This run uses the ASAP7 PDK with modified .lib files. The gates' delay, capacitance and power values were changed, so the results differ from those of the original ASAP7. The other PDK files (.lef, .gds, wire RC) are unchanged.

==> src/rtl/fft4_sched_pkg.sv <==
// Shared types and constants for the fft4 frame scheduler.
// FRAME_LEN   : samples per frame (fixed by the 4-point core).
// IDX_W       : width of the in-frame sample/bin index.
// sched_state_t : scheduler FSM states.
// frame_idx_t : in-frame index type.
// frame_t     : 4-entry sample array at the default 32-bit sample width.
package fft4_sched_pkg;

    localparam int FRAME_LEN = 4;
    localparam int IDX_W     = 2;
    localparam int SAMPLE_W  = 32;

    typedef enum logic [1:0] {
        FILL   = 2'd0,
        LAUNCH = 2'd1,
        WAIT   = 2'd2,
        DRAIN  = 2'd3
    } sched_state_t;

    typedef logic [IDX_W-1:0] frame_idx_t;

    typedef logic [FRAME_LEN-1:0][SAMPLE_W-1:0] frame_t;

endpackage

==> src/rtl/fft4_frame_buf.sv <==
// Four-entry register file holding one frame of samples or results.
// clk       : clock, rising edge.
// rst       : synchronous active-low reset; clears every entry.
// we_i      : write one entry at widx_i with wdata_i.
// widx_i    : entry index for a single write.
// wdata_i   : single-write data.
// ld_i      : load all four entries from ld_data_i at once (wins over we_i).
// ld_data_i : parallel load data, entry k in slice [k].
// rd_o      : parallel read of all four entries.
module fft4_frame_buf
    import fft4_sched_pkg::*;
#(
    parameter int WIDTH = 32
) (
    input  logic                                clk,
    input  logic                                rst,
    input  logic                                we_i,
    input  logic [IDX_W-1:0]                    widx_i,
    input  logic [WIDTH-1:0]                    wdata_i,
    input  logic                                ld_i,
    input  logic [FRAME_LEN-1:0][WIDTH-1:0]     ld_data_i,
    output logic [FRAME_LEN-1:0][WIDTH-1:0]     rd_o
);

    logic [FRAME_LEN-1:0][WIDTH-1:0] mem_q;

    // NOTE: this storage is a handful of flops, not a RAM, so clearing it
    // in reset is cheap and keeps the read-out at zero after reset.
    always_ff @(posedge clk) begin
        if (!rst) begin
            mem_q <= '0;
        end else if (ld_i) begin
            mem_q <= ld_data_i;
        end else if (we_i) begin
            mem_q[widx_i] <= wdata_i;
        end
    end

    assign rd_o = mem_q;

endmodule

==> src/rtl/fft4_frame_sched.sv <==
// Frame scheduler for the 4-point FFT core: gathers four serial samples,
// launches the core with a one-cycle start, holds its inputs until done,
// then streams the four results out with valid/ready.
// s_data/s_valid/s_ready : input sample stream.
// m_data/m_valid/m_ready : result stream; m_idx is the bin, m_last marks bin 3.
// fft_start, fft_in0..3  : launch pulse and frame samples to the core.
// fft_done, fft_out0..3  : core completion pulse and results.
// busy        : high outside FILL.
// err_timeout : sticky, set when the core failed to finish in time.
// frame_count : completed frames, wraps.
module fft4_frame_sched
    import fft4_sched_pkg::*;
#(
    parameter int WIDTH          = 32,
    parameter int TIMEOUT_CYCLES = 64,
    parameter int CNT_W          = 16
) (
    input  logic              clk,
    input  logic              rst,
    input  logic [WIDTH-1:0]  s_data,
    input  logic              s_valid,
    output logic              s_ready,
    output logic [WIDTH-1:0]  m_data,
    output logic              m_valid,
    input  logic              m_ready,
    output logic              m_last,
    output logic [1:0]        m_idx,
    output logic              fft_start,
    output logic [WIDTH-1:0]  fft_in0,
    output logic [WIDTH-1:0]  fft_in1,
    output logic [WIDTH-1:0]  fft_in2,
    output logic [WIDTH-1:0]  fft_in3,
    input  logic              fft_done,
    input  logic [WIDTH-1:0]  fft_out0,
    input  logic [WIDTH-1:0]  fft_out1,
    input  logic [WIDTH-1:0]  fft_out2,
    input  logic [WIDTH-1:0]  fft_out3,
    output logic              busy,
    output logic              err_timeout,
    output logic [CNT_W-1:0]  frame_count
);

    localparam int TMO_W = (TIMEOUT_CYCLES > 2) ? $clog2(TIMEOUT_CYCLES) : 1;
    localparam logic [TMO_W-1:0] TMO_LAST = TMO_W'(TIMEOUT_CYCLES - 1);
    localparam frame_idx_t LAST_IDX = frame_idx_t'(FRAME_LEN - 1);

    sched_state_t      state_q, state_d;
    frame_idx_t        fill_idx_q, fill_idx_d;
    frame_idx_t        drain_idx_q, drain_idx_d;
    logic [TMO_W-1:0]  tmo_cnt_q, tmo_cnt_d;
    logic              err_q, err_d;
    logic [CNT_W-1:0]  frame_cnt_q, frame_cnt_d;
    logic              s_ready_q, s_ready_d;
    logic              in_we;
    logic              res_ld;

    logic [FRAME_LEN-1:0][WIDTH-1:0] in_rd;
    logic [FRAME_LEN-1:0][WIDTH-1:0] res_rd;

    fft4_frame_buf #(.WIDTH(WIDTH)) u_in_buf (
        .clk       (clk),
        .rst       (rst),
        .we_i      (in_we),
        .widx_i    (fill_idx_q),
        .wdata_i   (s_data),
        .ld_i      (1'b0),
        .ld_data_i ('0),
        .rd_o      (in_rd)
    );

    fft4_frame_buf #(.WIDTH(WIDTH)) u_res_buf (
        .clk       (clk),
        .rst       (rst),
        .we_i      (1'b0),
        .widx_i    ('0),
        .wdata_i   ('0),
        .ld_i      (res_ld),
        .ld_data_i ({fft_out3, fft_out2, fft_out1, fft_out0}),
        .rd_o      (res_rd)
    );

    // NOTE: every signal assigned here gets a default first, so no path
    // leaves a value unassigned and no latch is inferred.
    always_comb begin
        state_d     = state_q;
        fill_idx_d  = fill_idx_q;
        drain_idx_d = drain_idx_q;
        tmo_cnt_d   = tmo_cnt_q;
        err_d       = err_q;
        frame_cnt_d = frame_cnt_q;
        in_we       = 1'b0;
        res_ld      = 1'b0;

        case (state_q)
            FILL: begin
                if (s_valid && s_ready_q) begin
                    in_we      = 1'b1;
                    fill_idx_d = fill_idx_q + frame_idx_t'(1);
                    if (fill_idx_q == LAST_IDX) begin
                        state_d = LAUNCH;
                    end
                end
            end
            LAUNCH: begin
                tmo_cnt_d = '0;
                state_d   = WAIT;
            end
            WAIT: begin
                tmo_cnt_d = tmo_cnt_q + TMO_W'(1);
                // A done arriving on the last allowed cycle still counts.
                if (fft_done) begin
                    res_ld  = 1'b1;
                    state_d = DRAIN;
                end else if (TIMEOUT_CYCLES != 0 && tmo_cnt_q == TMO_LAST) begin
                    err_d   = 1'b1;
                    state_d = FILL;
                end
            end
            DRAIN: begin
                if (m_ready) begin
                    drain_idx_d = drain_idx_q + frame_idx_t'(1);
                    if (drain_idx_q == LAST_IDX) begin
                        frame_cnt_d = frame_cnt_q + CNT_W'(1);
                        state_d     = FILL;
                    end
                end
            end
            default: state_d = FILL;
        endcase

        // Registered so that s_ready stays low for as long as reset is held.
        s_ready_d = (state_d == FILL);
    end

    // NOTE: sequential state uses non-blocking assignments only, so every
    // register samples its pre-edge value regardless of statement order.
    always_ff @(posedge clk) begin
        if (!rst) begin
            state_q     <= FILL;
            fill_idx_q  <= '0;
            drain_idx_q <= '0;
            tmo_cnt_q   <= '0;
            err_q       <= 1'b0;
            frame_cnt_q <= '0;
            s_ready_q   <= 1'b0;
        end else begin
            state_q     <= state_d;
            fill_idx_q  <= fill_idx_d;
            drain_idx_q <= drain_idx_d;
            tmo_cnt_q   <= tmo_cnt_d;
            err_q       <= err_d;
            frame_cnt_q <= frame_cnt_d;
            s_ready_q   <= s_ready_d;
        end
    end

    assign s_ready     = s_ready_q;
    assign m_valid     = (state_q == DRAIN);
    assign m_data      = res_rd[drain_idx_q];
    assign m_idx       = drain_idx_q;
    assign m_last      = (state_q == DRAIN) && (drain_idx_q == LAST_IDX);
    assign fft_start   = (state_q == LAUNCH);
    assign fft_in0     = in_rd[0];
    assign fft_in1     = in_rd[1];
    assign fft_in2     = in_rd[2];
    assign fft_in3     = in_rd[3];
    assign busy        = (state_q != FILL);
    assign err_timeout = err_q;
    assign frame_count = frame_cnt_q;

endmodule

==> config.mk <==
export PLATFORM = asap7
export DESIGN_NAME = fft4_frame_sched
export DESIGN_NICKNAME = d
export VERILOG_FILES = /design/src/rtl/fft4_sched_pkg.sv /design/src/rtl/fft4_frame_buf.sv /design/src/rtl/fft4_frame_sched.sv
export SDC_FILE = /design/constraint.sdc
export NUM_CORES = 1
export LEC_CHECK = 0
export ABC_CLOCK_PERIOD_IN_PS = 280
export BC_NLDM_LIB_FILES = /design/modified/asap7sc7p5t_AO_RVT_FF_nldm_211120.lib /design/modified/asap7sc7p5t_INVBUF_RVT_FF_nldm_220122.lib /design/modified/asap7sc7p5t_OA_RVT_FF_nldm_211120.lib /design/modified/asap7sc7p5t_SIMPLE_RVT_FF_nldm_211120.lib /design/modified/asap7sc7p5t_SEQ_RVT_FF_nldm_220123.lib
export BUFFER_PORTS_ARGS = -buffer_cell BUFx4_ASAP7_75t_R
export CAP_MARGIN = 10
export CORE_ASPECT_RATIO = 1.4
export CORE_MARGIN = 0.75
export CORE_UTILIZATION = 45
export CORNER = BC
export CTS_CLUSTER_DIAMETER = 50
export DETAILED_ROUTE_END_ITERATION = 10
export PLACE_DENSITY = 0.69
export SYNTH_ARGS = -nofsm -noshare
export SYNTH_HDL_FRONTEND = slang
export SYNTH_SLANG_ARGS = --single-unit
==> constraint.sdc <==
# times in ps, capacitances in fF
create_clock -name clk -period 280 [get_ports clk]
set_input_delay 56 -clock clk [delete_from_list [all_inputs] [get_ports clk]]
set_output_delay 56 -clock clk [all_outputs]
set_load 1 [all_outputs]
==> asap7_excerpts/config.mk <==
# Some lines of asap7/config.mk
# The design's config.mk overrides what is set with ?=.
export DONT_USE_CELLS          = *x1p*_ASAP7* *xp*_ASAP7*
export DONT_USE_CELLS          += SDF* ICG*
export MIN_ROUTING_LAYER       ?= M2
export MIN_CLK_ROUTING_LAYER   ?= M4
export MAX_ROUTING_LAYER       ?= M7
==> asap7_excerpts/tech.lef <==
# Some lines of asap7/lef/asap7_tech_1x_201209.lef
LAYER M2
  TYPE ROUTING ;
  DIRECTION HORIZONTAL ;
  WIDTH 0.018 ;
  PITCH 0.045 0.036 ;
END M2
LAYER M3
  TYPE ROUTING ;
  DIRECTION VERTICAL ;
  PITCH 0.036 ;
  WIDTH 0.018 ;
END M3
LAYER M4
  TYPE ROUTING ;
  DIRECTION HORIZONTAL ;
  PITCH 0.048 ;
  WIDTH 0.024 ;
END M4
LAYER M5
  TYPE ROUTING ;
  DIRECTION VERTICAL ;
  PITCH 0.048 ;
  WIDTH 0.024 ;
END M5
LAYER M6
  TYPE ROUTING ;
  DIRECTION HORIZONTAL ;
  PITCH 0.064 ;
  WIDTH 0.032 ;
END M6
LAYER M7
  TYPE ROUTING ;
  DIRECTION VERTICAL ;
  PITCH 0.064 ;
  WIDTH 0.032 ;
  TYPE ROUTING ;
  DIRECTION VERTICAL ;
END M7
# Some lines of asap7/lef/asap7sc7p5t_28_R_1x_220121a.lef
SITE asap7sc7p5t
  CLASS CORE ;
  SIZE 0.054 BY 0.270 ;
END asap7sc7p5t
==> asap7_excerpts/setRC.tcl <==
# Some lines of asap7/setRC.tcl
# kohm/um and fF/um, for estimates until the routed wires are extracted.
set_layer_rc -layer M2 -resistance 4.62311E-02 -capacitance 1.84542E-01
set_layer_rc -layer M3 -resistance 3.63251E-02 -capacitance 1.53955E-01
set_layer_rc -layer M4 -resistance 2.03083E-02 -capacitance 1.89434E-01
set_layer_rc -layer M5 -resistance 1.93005E-02 -capacitance 1.71593E-01
set_layer_rc -layer M6 -resistance 1.18619E-02 -capacitance 1.76146E-01
set_layer_rc -layer M7 -resistance 1.25311E-02 -capacitance 1.47030E-01
set_wire_rc -signal -resistance 3.23151E-02 -capacitance 1.73323E-01
set_wire_rc -clock -resistance 5.13971E-02 -capacitance 1.44549E-01
==> asap7_excerpts/modified/cells.lib <==
/* modified .lib: these are not the original PDK's values */
/* An excerpt, not the whole library; the values are the modified ones that the flow read. It holds,
   for a selection of cell families, the type with the most total area after synthesis. It also
   covers part of the worst setup path after layout. Some of that path's arcs have their delay
   table, with only the index points near the path's slews and loads. Of an arc's conditions, only
   those that set its delay on the path are kept. Further tables are examples, with their first few
   index points only. Units and nominal conditions, the same in each file, are given once.
   Everything else is left out. */
/* /design/modified/asap7sc7p5t_AO_RVT_FF_nldm_211120.lib (modified) */
library (asap7sc7p5t_AO_RVT_FF_nldm_211120) {
  delay_model : table_lookup;
  capacitive_load_unit (1,ff);
  leakage_power_unit : "1pW";
  time_unit : "1ps";
  voltage_unit : "1V";
  nom_voltage : 0.77;
  lu_table_template (delay_template_7x7_x1) {
    variable_1 : input_net_transition;
    variable_2 : total_output_net_capacitance;
  }
  cell (AO21x1_ASAP7_75t_R) {
    area : 0.08748;
    leakage_power () {
      value : 157.469;
    }
    pin (Y) {
      direction : output;
      function : "(A1 * A2) + (B)";
      timing () {
        related_pin : "A2";
        timing_sense : positive_unate;
        timing_type : combinational;
        cell_rise (delay_template_7x7_x1) {
          index_1 ("5, 10, 20");
          index_2 ("0.72, 1.44");
          values ( \
            "18.0901, 21.4049", \
            "20.1086, 23.4188", \
            "23.2772, 26.6685" \
          );
        }
      }
    }
    pin (A1) {
      direction : input;
      capacitance : 0.76881;
    }
    pin (A2) {
      direction : input;
      capacitance : 0.786375;
    }
    pin (B) {
      direction : input;
      capacitance : 0.786734;
    }
  }
}
/* /design/modified/asap7sc7p5t_INVBUF_RVT_FF_nldm_220122.lib (modified) */
library (asap7sc7p5t_INVBUF_RVT_FF_nldm_211120) {
  lu_table_template (delay_template_7x7_x1) {
    variable_1 : input_net_transition;
    variable_2 : total_output_net_capacitance;
  }
  cell (BUFx12f_ASAP7_75t_R) {
    area : 0.26244;
    pin (Y) {
      direction : output;
      function : "A";
      timing () {
        related_pin : "A";
        timing_sense : positive_unate;
        timing_type : combinational;
        cell_fall (delay_template_7x7_x1) {
          index_1 ("10, 20, 40");
          index_2 ("11.52, 23.04, 46.08");
          values ( \
            "25.5889, 30.4051, 38.9006", \
            "30.5473, 35.392, 43.9107", \
            "37.8451, 42.8502, 51.5173" \
          );
        }
      }
    }
    pin (A) {
      direction : input;
      capacitance : 3.25219;
    }
  }
  cell (BUFx2_ASAP7_75t_R) {
    area : 0.0729;
    leakage_power () {
      value : 173.957;
    }
    pin (Y) {
      direction : output;
      function : "A";
    }
    pin (A) {
      direction : input;
      capacitance : 0.721303;
    }
  }
  cell (BUFx4_ASAP7_75t_R) {
    area : 0.10206;
    pin (Y) {
      direction : output;
      function : "A";
      timing () {
        related_pin : "A";
        timing_sense : positive_unate;
        timing_type : combinational;
        cell_rise (delay_template_7x7_x1) {
          index_1 ("10, 20, 40");
          index_2 ("2.88, 5.76");
          values ( \
            "31.9684, 36.4475", \
            "37.0794, 41.4174", \
            "45.5728, 49.9806" \
          );
        }
      }
    }
    pin (A) {
      direction : input;
      capacitance : 0.727457;
    }
  }
  cell (INVx1_ASAP7_75t_R) {
    area : 0.04374;
    leakage_power () {
      value : 62.2969;
    }
    pin (Y) {
      direction : output;
      function : "!A";
      timing () {
        related_pin : "A";
        timing_sense : negative_unate;
        timing_type : combinational;
        cell_rise (delay_template_7x7_x1) {
          index_1 ("5, 10, 20");
          index_2 ("0.72, 1.44");
          values ( \
            "5.71435, 7.88715", \
            "7.34051, 9.73738", \
            "9.64184, 12.8256" \
          );
        }
      }
    }
    pin (A) {
      direction : input;
      capacitance : 0.74525;
    }
  }
}
/* /design/modified/asap7sc7p5t_OA_RVT_FF_nldm_211120.lib (modified) */
library (asap7sc7p5t_OA_RVT_FF_nldm_211120) {
  lu_table_template (delay_template_7x7_x1) {
    variable_1 : input_net_transition;
    variable_2 : total_output_net_capacitance;
  }
  power_lut_template (power_template_7x7_x1) {
    variable_1 : input_transition_time;
    variable_2 : total_output_net_capacitance;
  }
  cell (OA211x2_ASAP7_75t_R) {
    area : 0.11664;
    leakage_power () {
      value : 183.483;
    }
    pin (Y) {
      direction : output;
      function : "(A1 * B * C) + (A2 * B * C)";
      internal_power () {
        related_pin : "C";
        when : "(!A1 * A2 * B)";
        rise_power (power_template_7x7_x1) {
          index_1 ("5, 10");
          index_2 ("1.44, 2.88");
          values ( \
            "0.145123, 0.148916", \
            "0.143777, 0.147442" \
          );
        }
      }
    }
    pin (A1) {
      direction : input;
      capacitance : 0.633164;
    }
    pin (A2) {
      direction : input;
      capacitance : 0.66739;
    }
    pin (B) {
      direction : input;
      capacitance : 0.51131;
    }
    pin (C) {
      direction : input;
      capacitance : 0.523295;
    }
  }
  cell (OAI21x1_ASAP7_75t_R) {
    area : 0.11664;
    pin (Y) {
      direction : output;
      function : "(!A1 * !A2) + (!B)";
      timing () {
        related_pin : "B";
        timing_sense : negative_unate;
        timing_type : combinational;
        when : "(!A1 * A2)";
        cell_rise (delay_template_7x7_x1) {
          index_1 ("10, 20");
          index_2 ("0.72, 1.44");
          values ( \
            "5.53955, 6.7944", \
            "7.20884, 8.91565" \
          );
        }
      }
    }
    pin (A1) {
      direction : input;
      capacitance : 1.44988;
    }
    pin (A2) {
      direction : input;
      capacitance : 1.26234;
    }
    pin (B) {
      direction : input;
      capacitance : 1.6133;
    }
  }
}
/* /design/modified/asap7sc7p5t_SIMPLE_RVT_FF_nldm_211120.lib (modified) */
library (asap7sc7p5t_SIMPLE_RVT_FF_nldm_250407) {
  lu_table_template (delay_template_7x7) {
    variable_1 : input_net_transition;
    variable_2 : total_output_net_capacitance;
  }
  power_lut_template (power_template_7x7) {
    variable_1 : input_transition_time;
    variable_2 : total_output_net_capacitance;
  }
  cell (AND3x1_ASAP7_75t_R) {
    area : 0.08748;
    cell_leakage_power : 98.0131;
    leakage_power () {
      value : 98.0131;
    }
    pin (Y) {
      direction : output;
      function : "(A * B * C)";
      timing () {
        related_pin : "A";
        timing_sense : positive_unate;
        timing_type : combinational;
        cell_rise (delay_template_7x7) {
          index_1 ("5, 10, 20");
          index_2 ("0.72, 1.44");
          values ( \
            "15.2327, 17.7084", \
            "16.4471, 18.909", \
            "18.8543, 21.3291" \
          );
        }
      }
    }
    pin (A) {
      direction : input;
      capacitance : 0.738254;
    }
    pin (B) {
      direction : input;
      capacitance : 0.692065;
    }
    pin (C) {
      direction : input;
      capacitance : 0.729321;
    }
  }
  cell (NAND2x1_ASAP7_75t_R) {
    area : 0.08748;
    cell_leakage_power : 79.5949;
    leakage_power () {
      value : 79.5949;
    }
    pin (Y) {
      direction : output;
      function : "(!A) + (!B)";
      timing () {
        related_pin : "A";
        timing_sense : negative_unate;
        timing_type : combinational;
        cell_rise (delay_template_7x7) {
          index_1 ("5, 10, 20");
          index_2 ("0.72, 1.44, 2.88");
          values ( \
            "9.38348, 11.8062, 16.5157", \
            "11.3667, 13.8039, 18.5454", \
            "14.8761, 17.776, 22.7044" \
          );
        }
      }
      internal_power () {
        related_pin : "B";
        rise_power (power_template_7x7) {
          index_1 ("5, 10");
          index_2 ("0.72, 1.44");
          values ( \
            "0.258992, 0.283162", \
            "0.236216, 0.257186" \
          );
        }
      }
    }
    pin (A) {
      direction : input;
      capacitance : 0.938713;
    }
    pin (B) {
      direction : input;
      capacitance : 0.940078;
    }
  }
  cell (NOR2x1_ASAP7_75t_R) {
    area : 0.08748;
    cell_leakage_power : 63.3046;
    leakage_power () {
      value : 63.3046;
    }
    pin (Y) {
      direction : output;
      function : "(!A * !B)";
      timing () {
        related_pin : "A";
        timing_sense : negative_unate;
        timing_type : combinational;
        cell_rise (delay_template_7x7) {
          index_1 ("5, 10, 20");
          index_2 ("0.72, 1.44, 2.88");
          values ( \
            "10.5712, 13.5144, 19.2709", \
            "12.47, 15.5072, 21.2925", \
            "14.9163, 18.5374, 24.9659" \
          );
        }
      }
    }
    pin (A) {
      direction : input;
      capacitance : 1.06765;
    }
    pin (B) {
      direction : input;
      capacitance : 1.08211;
    }
  }
  cell (OR2x2_ASAP7_75t_R) {
    area : 0.08748;
    cell_leakage_power : 212.53;
    leakage_power () {
      value : 212.53;
    }
    pin (Y) {
      direction : output;
      function : "(A) + (B)";
      timing () {
        related_pin : "A";
        timing_sense : positive_unate;
        timing_type : combinational;
        cell_fall (delay_template_7x7) {
          index_1 ("20, 40");
          index_2 ("1.44, 2.88, 5.76");
          values ( \
            "29.4603, 33.0707, 39.0922", \
            "34.5169, 38.2476, 44.4334" \
          );
        }
      }
    }
    pin (A) {
      direction : input;
      capacitance : 0.665978;
    }
    pin (B) {
      direction : input;
      capacitance : 0.663569;
    }
  }
  cell (XNOR2x2_ASAP7_75t_R) {
    area : 0.16038;
    cell_leakage_power : 299.468;
    leakage_power () {
      value : 299.468;
    }
    pin (Y) {
      direction : output;
      function : "(A * B) + (!A * !B)";
      timing () {
        related_pin : "A";
        timing_sense : non_unate;
        timing_type : combinational;
        cell_rise (delay_template_7x7) {
          index_1 ("5, 10");
          index_2 ("1.44, 2.88");
          values ( \
            "37.1162, 41.1748", \
            "39.1844, 43.2527" \
          );
        }
      }
    }
    pin (A) {
      direction : input;
      capacitance : 1.17964;
    }
    pin (B) {
      direction : input;
      capacitance : 1.10563;
    }
  }
}
/* /design/modified/asap7sc7p5t_SEQ_RVT_FF_nldm_220123.lib (modified) */
library (asap7sc7p5t_SEQ_RVT_FF_nldm_220123) {
  lu_table_template (delay_template_7x7) {
    variable_1 : input_net_transition;
    variable_2 : total_output_net_capacitance;
  }
  power_lut_template (passive_power_template_7x1) {
    variable_1 : input_transition_time;
  }
  cell (DFFHQNx1_ASAP7_75t_R) {
    area : 0.2916;
    leakage_power () {
      value : 320.987;
    }
    pin (QN) {
      direction : output;
      function : "IQN";
    }
    pin (CLK) {
      direction : input;
      capacitance : 0.438488;
      internal_power () {
        when : "(!D * !QN)";
        fall_power (passive_power_template_7x1) {
          index_1 ("5, 10");
          values ( \
            "0.437963, 0.434428" \
          );
        }
      }
    }
    pin (D) {
      direction : input;
      capacitance : 0.521934;
    }
    ff (IQN,IQNN) {
      clocked_on : "CLK";
      next_state : "!D";
    }
  }
  cell (DFFHQNx3_ASAP7_75t_R) {
    area : 0.32076;
    pin (QN) {
      direction : output;
      function : "IQN";
      timing () {
        related_pin : "CLK";
        timing_sense : non_unate;
        timing_type : rising_edge;
        cell_fall (delay_template_7x7) {
          index_1 ("20, 40, 80");
          index_2 ("2.88, 5.76, 11.52");
          values ( \
            "67.9313, 74.7107, 85.3177", \
            "72.9388, 79.7105, 90.3194", \
            "79.5379, 86.3125, 96.9256" \
          );
        }
      }
    }
    pin (CLK) {
      direction : input;
      capacitance : 0.438626;
    }
    pin (D) {
      direction : input;
      capacitance : 0.522178;
    }
    ff (IQN,IQNN) {
      clocked_on : "CLK";
      next_state : "!D";
    }
  }
}
# results with the modified .lib
-- Word-level counts from Yosys, hierarchy flattened
Cells that the tools add are included.
- $add $sub $neg: 4
- magnitude comparators: 3
- eq/ne operators: 6
- muxes and demuxes: 17
- bitwise gates (word level): 1
- reduce and logical (&&, ||, !) cells: 11
- operators by type and width (cell ; count):
    $bwmux W128 ; 1
    $bmux W32 S2 ; 1
    $demux W32 S2 ; 1
    $mux W32 ; 2
    $add A16 B1 Y16 const B ; 1
    $mux W2 ; 6
    $pmux W6 S2 ; 1
    $eq A2 B2 Y1 const B ; 4
    $pmux W2 S4 ; 1
    $add A6 B1 Y6 const B ; 1
    $eq A6 B6 Y1 const B ; 1
    $lt A2 B3 Y1 const B ; 2
    $reduce_and A3 Y1 ; 2
    $add A2 B1 Y2 const B ; 2
    $logic_not A2 Y1 ; 2
    $mux W1 ; 4
    $reduce_and A2 Y1 ; 2
    $reduce_bool A2 Y1 ; 2
    $logic_and A1 B1 Y1 ; 3
    $eq A2 B1 Y1 const B ; 1
    $ge A2 B1 Y1 const B ; 1
    $not A1 Y1 ; 1
- flip-flop bits (word level): 286
- input port bits: 165
- output and inout bits: 184
- word-level logic and storage cells: 57

-- Depth between registers and ports, before layout
- depth after elaboration: 5
- depth in mapped cells: 6
- depth with buffers taken out: 5

-- By module
From an unflattened synthesis, not the netlist that was laid out.
- cell total of the unflattened synthesis: 1852
- area total of the unflattened synthesis: 225.932 um2
- by module, submodules not included (module ; instances ; cells an instance ; area each (um2) ; seq. area each (um2)):
    fft4_frame_buf ; 2 ; 732 ; 92.729 ; 37.325
    fft4_frame_sched ; 1 ; 388 ; 40.474 ; 8.748

-- Least setup slack after synthesis
OpenSTA, ideal clock, no wires.
- path kind: register to register
- start point: register state_q[0]
- end point: register u_res_buf.mem_q, in the netlist u_res_buf.rd_o[0]
- setup time: 19.3 ps
- arrival time: 258.0 ps
- required time: 260.7 ps
- path slack: 2.7 ps
- stages on the path, launching flop included: 7
- path buffers: 2
- clock period less this slack: 277.3 ps
- path through: DFFHQNx1 -> INVx2 -> OR3x1 -> BUFx3 -> BUFx3 -> NAND2x1 -> OA211x2
- word-level cells in the longest chain between the ends: 2
- RTL lines (item ; RTL line ; RTL):
    start: declaration ; fft4_frame_sched.sv:47 ; sched_state_t state_q, state_d;
    start signal: assignment ; fft4_frame_sched.sv:147 ; state_q <= state_d;
    $eq A2 B2 Y1 ; fft4_frame_sched.sv:94 ; case (state_q)
    $mux W1 ; fft4_frame_sched.sv:94 ;
    end signal: assignment ; fft4_frame_buf.sv:33 ; mem_q <= ld_data_i;
    end signal: indexed assignment ; fft4_frame_buf.sv:35 ; mem_q[widx_i] <= wdata_i;
    end: declaration ; fft4_frame_buf.sv:25 ; logic [FRAME_LEN-1:0][WIDTH-1:0] mem_q;
No other way between the ends.
A chain may end at the register's enable or synchronous reset.

-- Worst setup path in the final report
- start point: register drain_idx_q[0], in the netlist m_idx[0]
- end point: output port m_data[23]
- word-level cells in the longest chain between the ends: 2
- RTL lines (item ; RTL line ; RTL):
    start: declaration ; fft4_frame_sched.sv:49 ; frame_idx_t drain_idx_q, drain_idx_d;
    start signal: assignment ; fft4_frame_sched.sv:149 ; drain_idx_q <= drain_idx_d;
    $bmux W32 S2 ; fft4_frame_sched.sv:159 ; assign m_data = res_rd[drain_idx_q];
    $mux W32 (not written as such) ; fft4_frame_sched.sv:159 ;
    end: declaration ; fft4_frame_sched.sv:23 ; output logic [WIDTH-1:0] m_data,
No other way between the ends. The select of a mux whose other input is x is not followed.

-- Cells and area after synthesis, for the excerpt's cell types
- cells by type (cell type ; count ; area of all instances (um2)):
    DFFHQNx1 ; 286 ; 83.398
    OA211x2 ; 296 ; 34.525
    NAND2x1 ; 292 ; 25.544
    INVx1 ; 195 ; 8.529
    BUFx2 ; 78 ; 5.686
    OAI21x1 ; 35 ; 4.082
    AO21x1 ; 37 ; 3.237
    OR2x2 ; 37 ; 3.237
    AND3x1 ; 16 ; 1.400
    NOR2x1 ; 10 ; 0.875
    XNOR2x2 ; 4 ; 0.642
    types not in the excerpt (19) ; 102 ; 11.095
    total ; 1388 ; 182.250

-- Slew, load and delay along the final worst setup path
Extracted parasitics: loads include the wires, and delays are computed at the effective capacitance, not at the whole load.
- path kind: register to output
- clock arrival at the launching flip-flop: 111.7 ps
- arcs (cell type ; pins ; edges ; input wire delay (ps) ; input slew (ps) ; load capacitance (fF) ; cell delay (ps)):
    DFFHQNx3 ; CLK to QN ; rise to fall ; 0.0 ; 26.7 ; 6.88 ; 78.3
    BUFx12f ; A to Y ; fall to fall ; 0.4 ; 38.2 ; 16.20 ; 37.3
    BUFx12f ; A to Y ; fall to fall ; 4.6 ; 26.6 ; 11.61 ; 31.4
    OR2x2 ; A to Y ; fall to fall ; 4.0 ; 21.2 ; 1.67 ; 30.3
    OAI21x1 ; B to Y ; fall to rise ; 0.1 ; 13.1 ; 1.00 ; 6.6
    AO21x1 ; A2 to Y ; rise to rise ; 0.1 ; 16.4 ; 1.16 ; 24.1
    BUFx4 ; A to Y ; rise to rise ; 0.1 ; 17.8 ; 1.13 ; 33.3
- arrival time: 362.5 ps
- required time: 224.0 ps
- path slack: -138.5 ps

# results with the modified .lib
==> key figures <==
Outcome
  – Status: finished, violations left
  – Failing checks: negative setup slack

Worst hold path
  – Hold Path Class: input pin to register
  – Hold Path Depth: 2
  – Hold Startpoint: rst
  – WHS Endpoint: u_res_buf.rd_o[63]

Place
  – Place WS: -12.7 ps
  – PortBufs: roughly 350
  – RePlAce Congestion: approximately 0.55
  – Cell total after placement: between 1,500 and 2,000
  – HPWL Detailed: slightly below 3000 um

Timing
  – Worst Tran Pin Value: between 100 and 150 ps
  – Hold Vio Cnt, Final: 0
  – Final worst-path cycle share: 149%
  – Hold_ws: approximately 7.6 ps
  – RSZ-0062 raised after global routing: yes
  – Final setup vio count: between 300 and 400
  – Rel. slew slack: 59.8%
  – Final WS setup: -139 ps
  – Post-route minimum period: about 420 ps
  – Final worst clock skew: around 10 ps
  – Count of pins over their slew limit: 0
  – Max Freq: approximately 2400 MHz

Worst setup path
  – CP Class: register to primary output
  – Flop2flop setup slack: -51 ps
  – Cell count of the worst reg-to-reg path: 8
  – Crit path launch type: register
  – Crit end category: primary output
  – Reg2reg end: u_in_buf.rd_o[86]
  – Worst path required time: 224 ps
  – Crit path DAT: around 360 ps
  – Crit path max fanout: 11
  – Worst r2r src: state_q[1]

Global routing
  – Vias in the first global route: between 10,000 and 15,000
  – Remaining Overflow, GRT: 0
  – Global-route wire length before repair: around 7500 um
  – Pin count of the biggest net entering global routing: between 50 and 60
  – GRT Total Usage: about an eighth

Die
  – Full die area: 468 sq um
  – Core area: approximately 400 sq um
  – Die X-Extent: between 15 and 20 um
  – FP Rows: between 80 and 90
  – Starting Density: a little under half
  – # IOs: 349
  – Die Y-Extent: around 25 um

Drt
  – Post-Route WL: about 5200 um
  – TritonRoute pass-1 iters: 4
  – Post-DR vias/cell: roughly 6.9
  – Detailed-route via count: 16,100
  – Routed len/inst: 2.26 um
  – Starting DRC count in detailed routing: 301
  – # DRC: 0
  – Antenna Violating Nets Remaining: 0

Logic synthesis
  – Yosys cell types: 30
  – Post-synthesis sequential area ratio: around 46%
  – Post-synthesis cell count: about 1,400
  – Yosys warns: 1
  – Syn_area_per_cell: 0.131 sq um
  – Number of synthesized register bits: about 290
  – Syn nets: 1,553
  – Mapped cell area: 182 sq um
  – Share of the synthesized area in the top cell type: 45.8%
  – Area leader, netlist: DFFHQNx1
  – Synth top area cells: DFFHQNx1 (46%), OA211x2 (19%), NAND2x1 (14%)

Power
  – P_leak: roughly 420 nW
  – Total power: 0.00230 W
  – Peak supply drop: roughly 5800 uV
  – Power Density: ~8000 nW/um^2

Final layout
  – Share of post-route cells with drive strength above 1: 66.2%
  – ANT cells: 0
  – Area Overhead vs Synth: 53.8%
  – Final nets: approximately 2,300
  – Final cell count without fillers: approximately 2,300

CTS
  – CTS tree: done
  – CTS clk-pin slew, worst paths: 27 ps
  – Depth of the CTS H-tree: 1
  – Clk buf depth: 3
  – CTS Buf Count: 13
  – Root Buffer: BUFx8
  – Clock Latency Late Sink: 113 ps
  – Sink Count: ~290

Job
  – Max-cap violations: 0
[layout by cell type, fill, tap and decap left out, drive strengths merged]
cell	netlist	routed
BUF	112	857
OA211	296	296
NAND2	293	293
DFFHQN	286	286
INV	196	200
OR2	37	37
AO21	37	37
OAI21	35	35
AND3	16	16
OA21	14	14
OR4	13	13
NOR2	10	10
OR5	7	9
AND2	8	8
OR3	6	8
AND4	4	4
XNOR2	4	4
AOI211	3	3
OA31	3	3
AND5	2	3
NOR3	2	2
AO31	2	2
AOI21	2	2
[state kept, by name (all words and copies together), names as in the netlist, 2 cells and up]
| name | count |
|---|---|
| u_in_buf.rd_o | 128 |
| u_res_buf.rd_o | 128 |
| frame_count | 16 |
| tmo_cnt_q | 6 |
| fill_idx_q | 2 |
| m_idx | 2 |
| state_q | 2 |
[how the worst max path moves through the flow]
stage | from | endpoint | depth (start not counted)
finish | m_idx[0] | m_data[23] | 6
global route | m_idx[0] | m_data[23] | 6
CTS | m_idx[0] | m_data[0] | 6
detailed placement | m_idx[0] | m_data[16] | 5
global placement | m_idx[0] | m_data[16] | 5
floorplan | state_q[0] | u_res_buf.rd_o[0] | 6
[cells by family (layout without fill, tap and decap cells)]
kind of cell    after synthesis  in the layout  synth area share [%]
simple gates                398            403                  19.6
compound gates              392            392                  24.8
flops                       286            286                  45.8
buf+inv                     308           1057                  9.51
xor+xnor                      4              4                 0.352
[worst max-delay path: stages, from the launching register on]
cell	delay (ps)
DFFHQNx3	78
BUFx12f	37
BUFx12f	31
OR2x2	30
OAI21x1	7
AO21x1	24
BUFx4	33
[report_power, final]
group | switching (W) | internal [W]
registers | 0.0000217 | 0.000941
clock network | 0.000500 | 0.000444
logic | 0.000147 | 0.000244
[what timing repair did]
action	in CTS	in global routing
gates resized for setup	145	286
endpoints found under the hold margin	257	0
setup endpoints to repair	160	328
setup buffers	38	21
pin swaps	20	59
cloned	30	31
hold buffers	321	0
[per-layer routing]
| metal | global-route usage (%) | up-vias | routed length [um] |
|---|---|---|---|
| M1 | - | 6153 | - |
| M2 | 26.5 | 8675 | 1810 |
| M3 | 25.9 | 1087 | 2750 |
| M4 | 3.56 | 141 | 529 |
| M5 | 2.30 | 0 | 131 |
| M6 | 0 | 0 | 0 |
| M7 | 0 | - | 0 |
[cell usage after synthesis]
cell type / n
AND2x2: 8
AND4x1: 4
OR4x2: 1
AOI21x1: 2
OA31x2: 3
DFFHQNx1: 286
NAND2x2: 1
OR4x1: 12
INVx2: 1
AND5x2: 1
AOI211x1: 3
NAND2x1: 292
INVx1: 195
OR2x2: 37
OR3x1: 6
BUFx4f: 1
AO21x1: 37
BUFx2: 78
BUFx3: 32
NOR2x1: 10
OAI21x1: 35
NOR3x1: 2
AO31x2: 2
OR5x1: 7
AND3x1: 16
AND5x1: 1
XNOR2x2: 4
BUFx6f: 1
OA21x2: 14
OA211x2: 296
[layout make-up]
| type | count | area (sq um) |
|---|---|---|
| clock buffers | 17 | 4.27 |
| well taps | 174 | 5.07 |
| flip-flops and latches | 286 | 83.5 |
| multi-input cells | 799 | 91.9 |
| fillers | 1708 | 118 |
| clock inverters | 4 | 0.423 |
| repair buffers | 840 | 86.3 |
| inverters | 196 | 8.82 |
[per-stage QoR]
stage | utilization, % | area, sq um | TNS, ps
final | 70.4 | 280 | -12745
after global routing | 70.4 | 280 | -14616
after CTS | 65.6 | 261 | -8701
after detailed placement | 55.6 | 221 | -694
after global placement | 55.6 | 221 | -666
after floorplan | - | 182 | 0
Power figures use the tool's default switching activity.
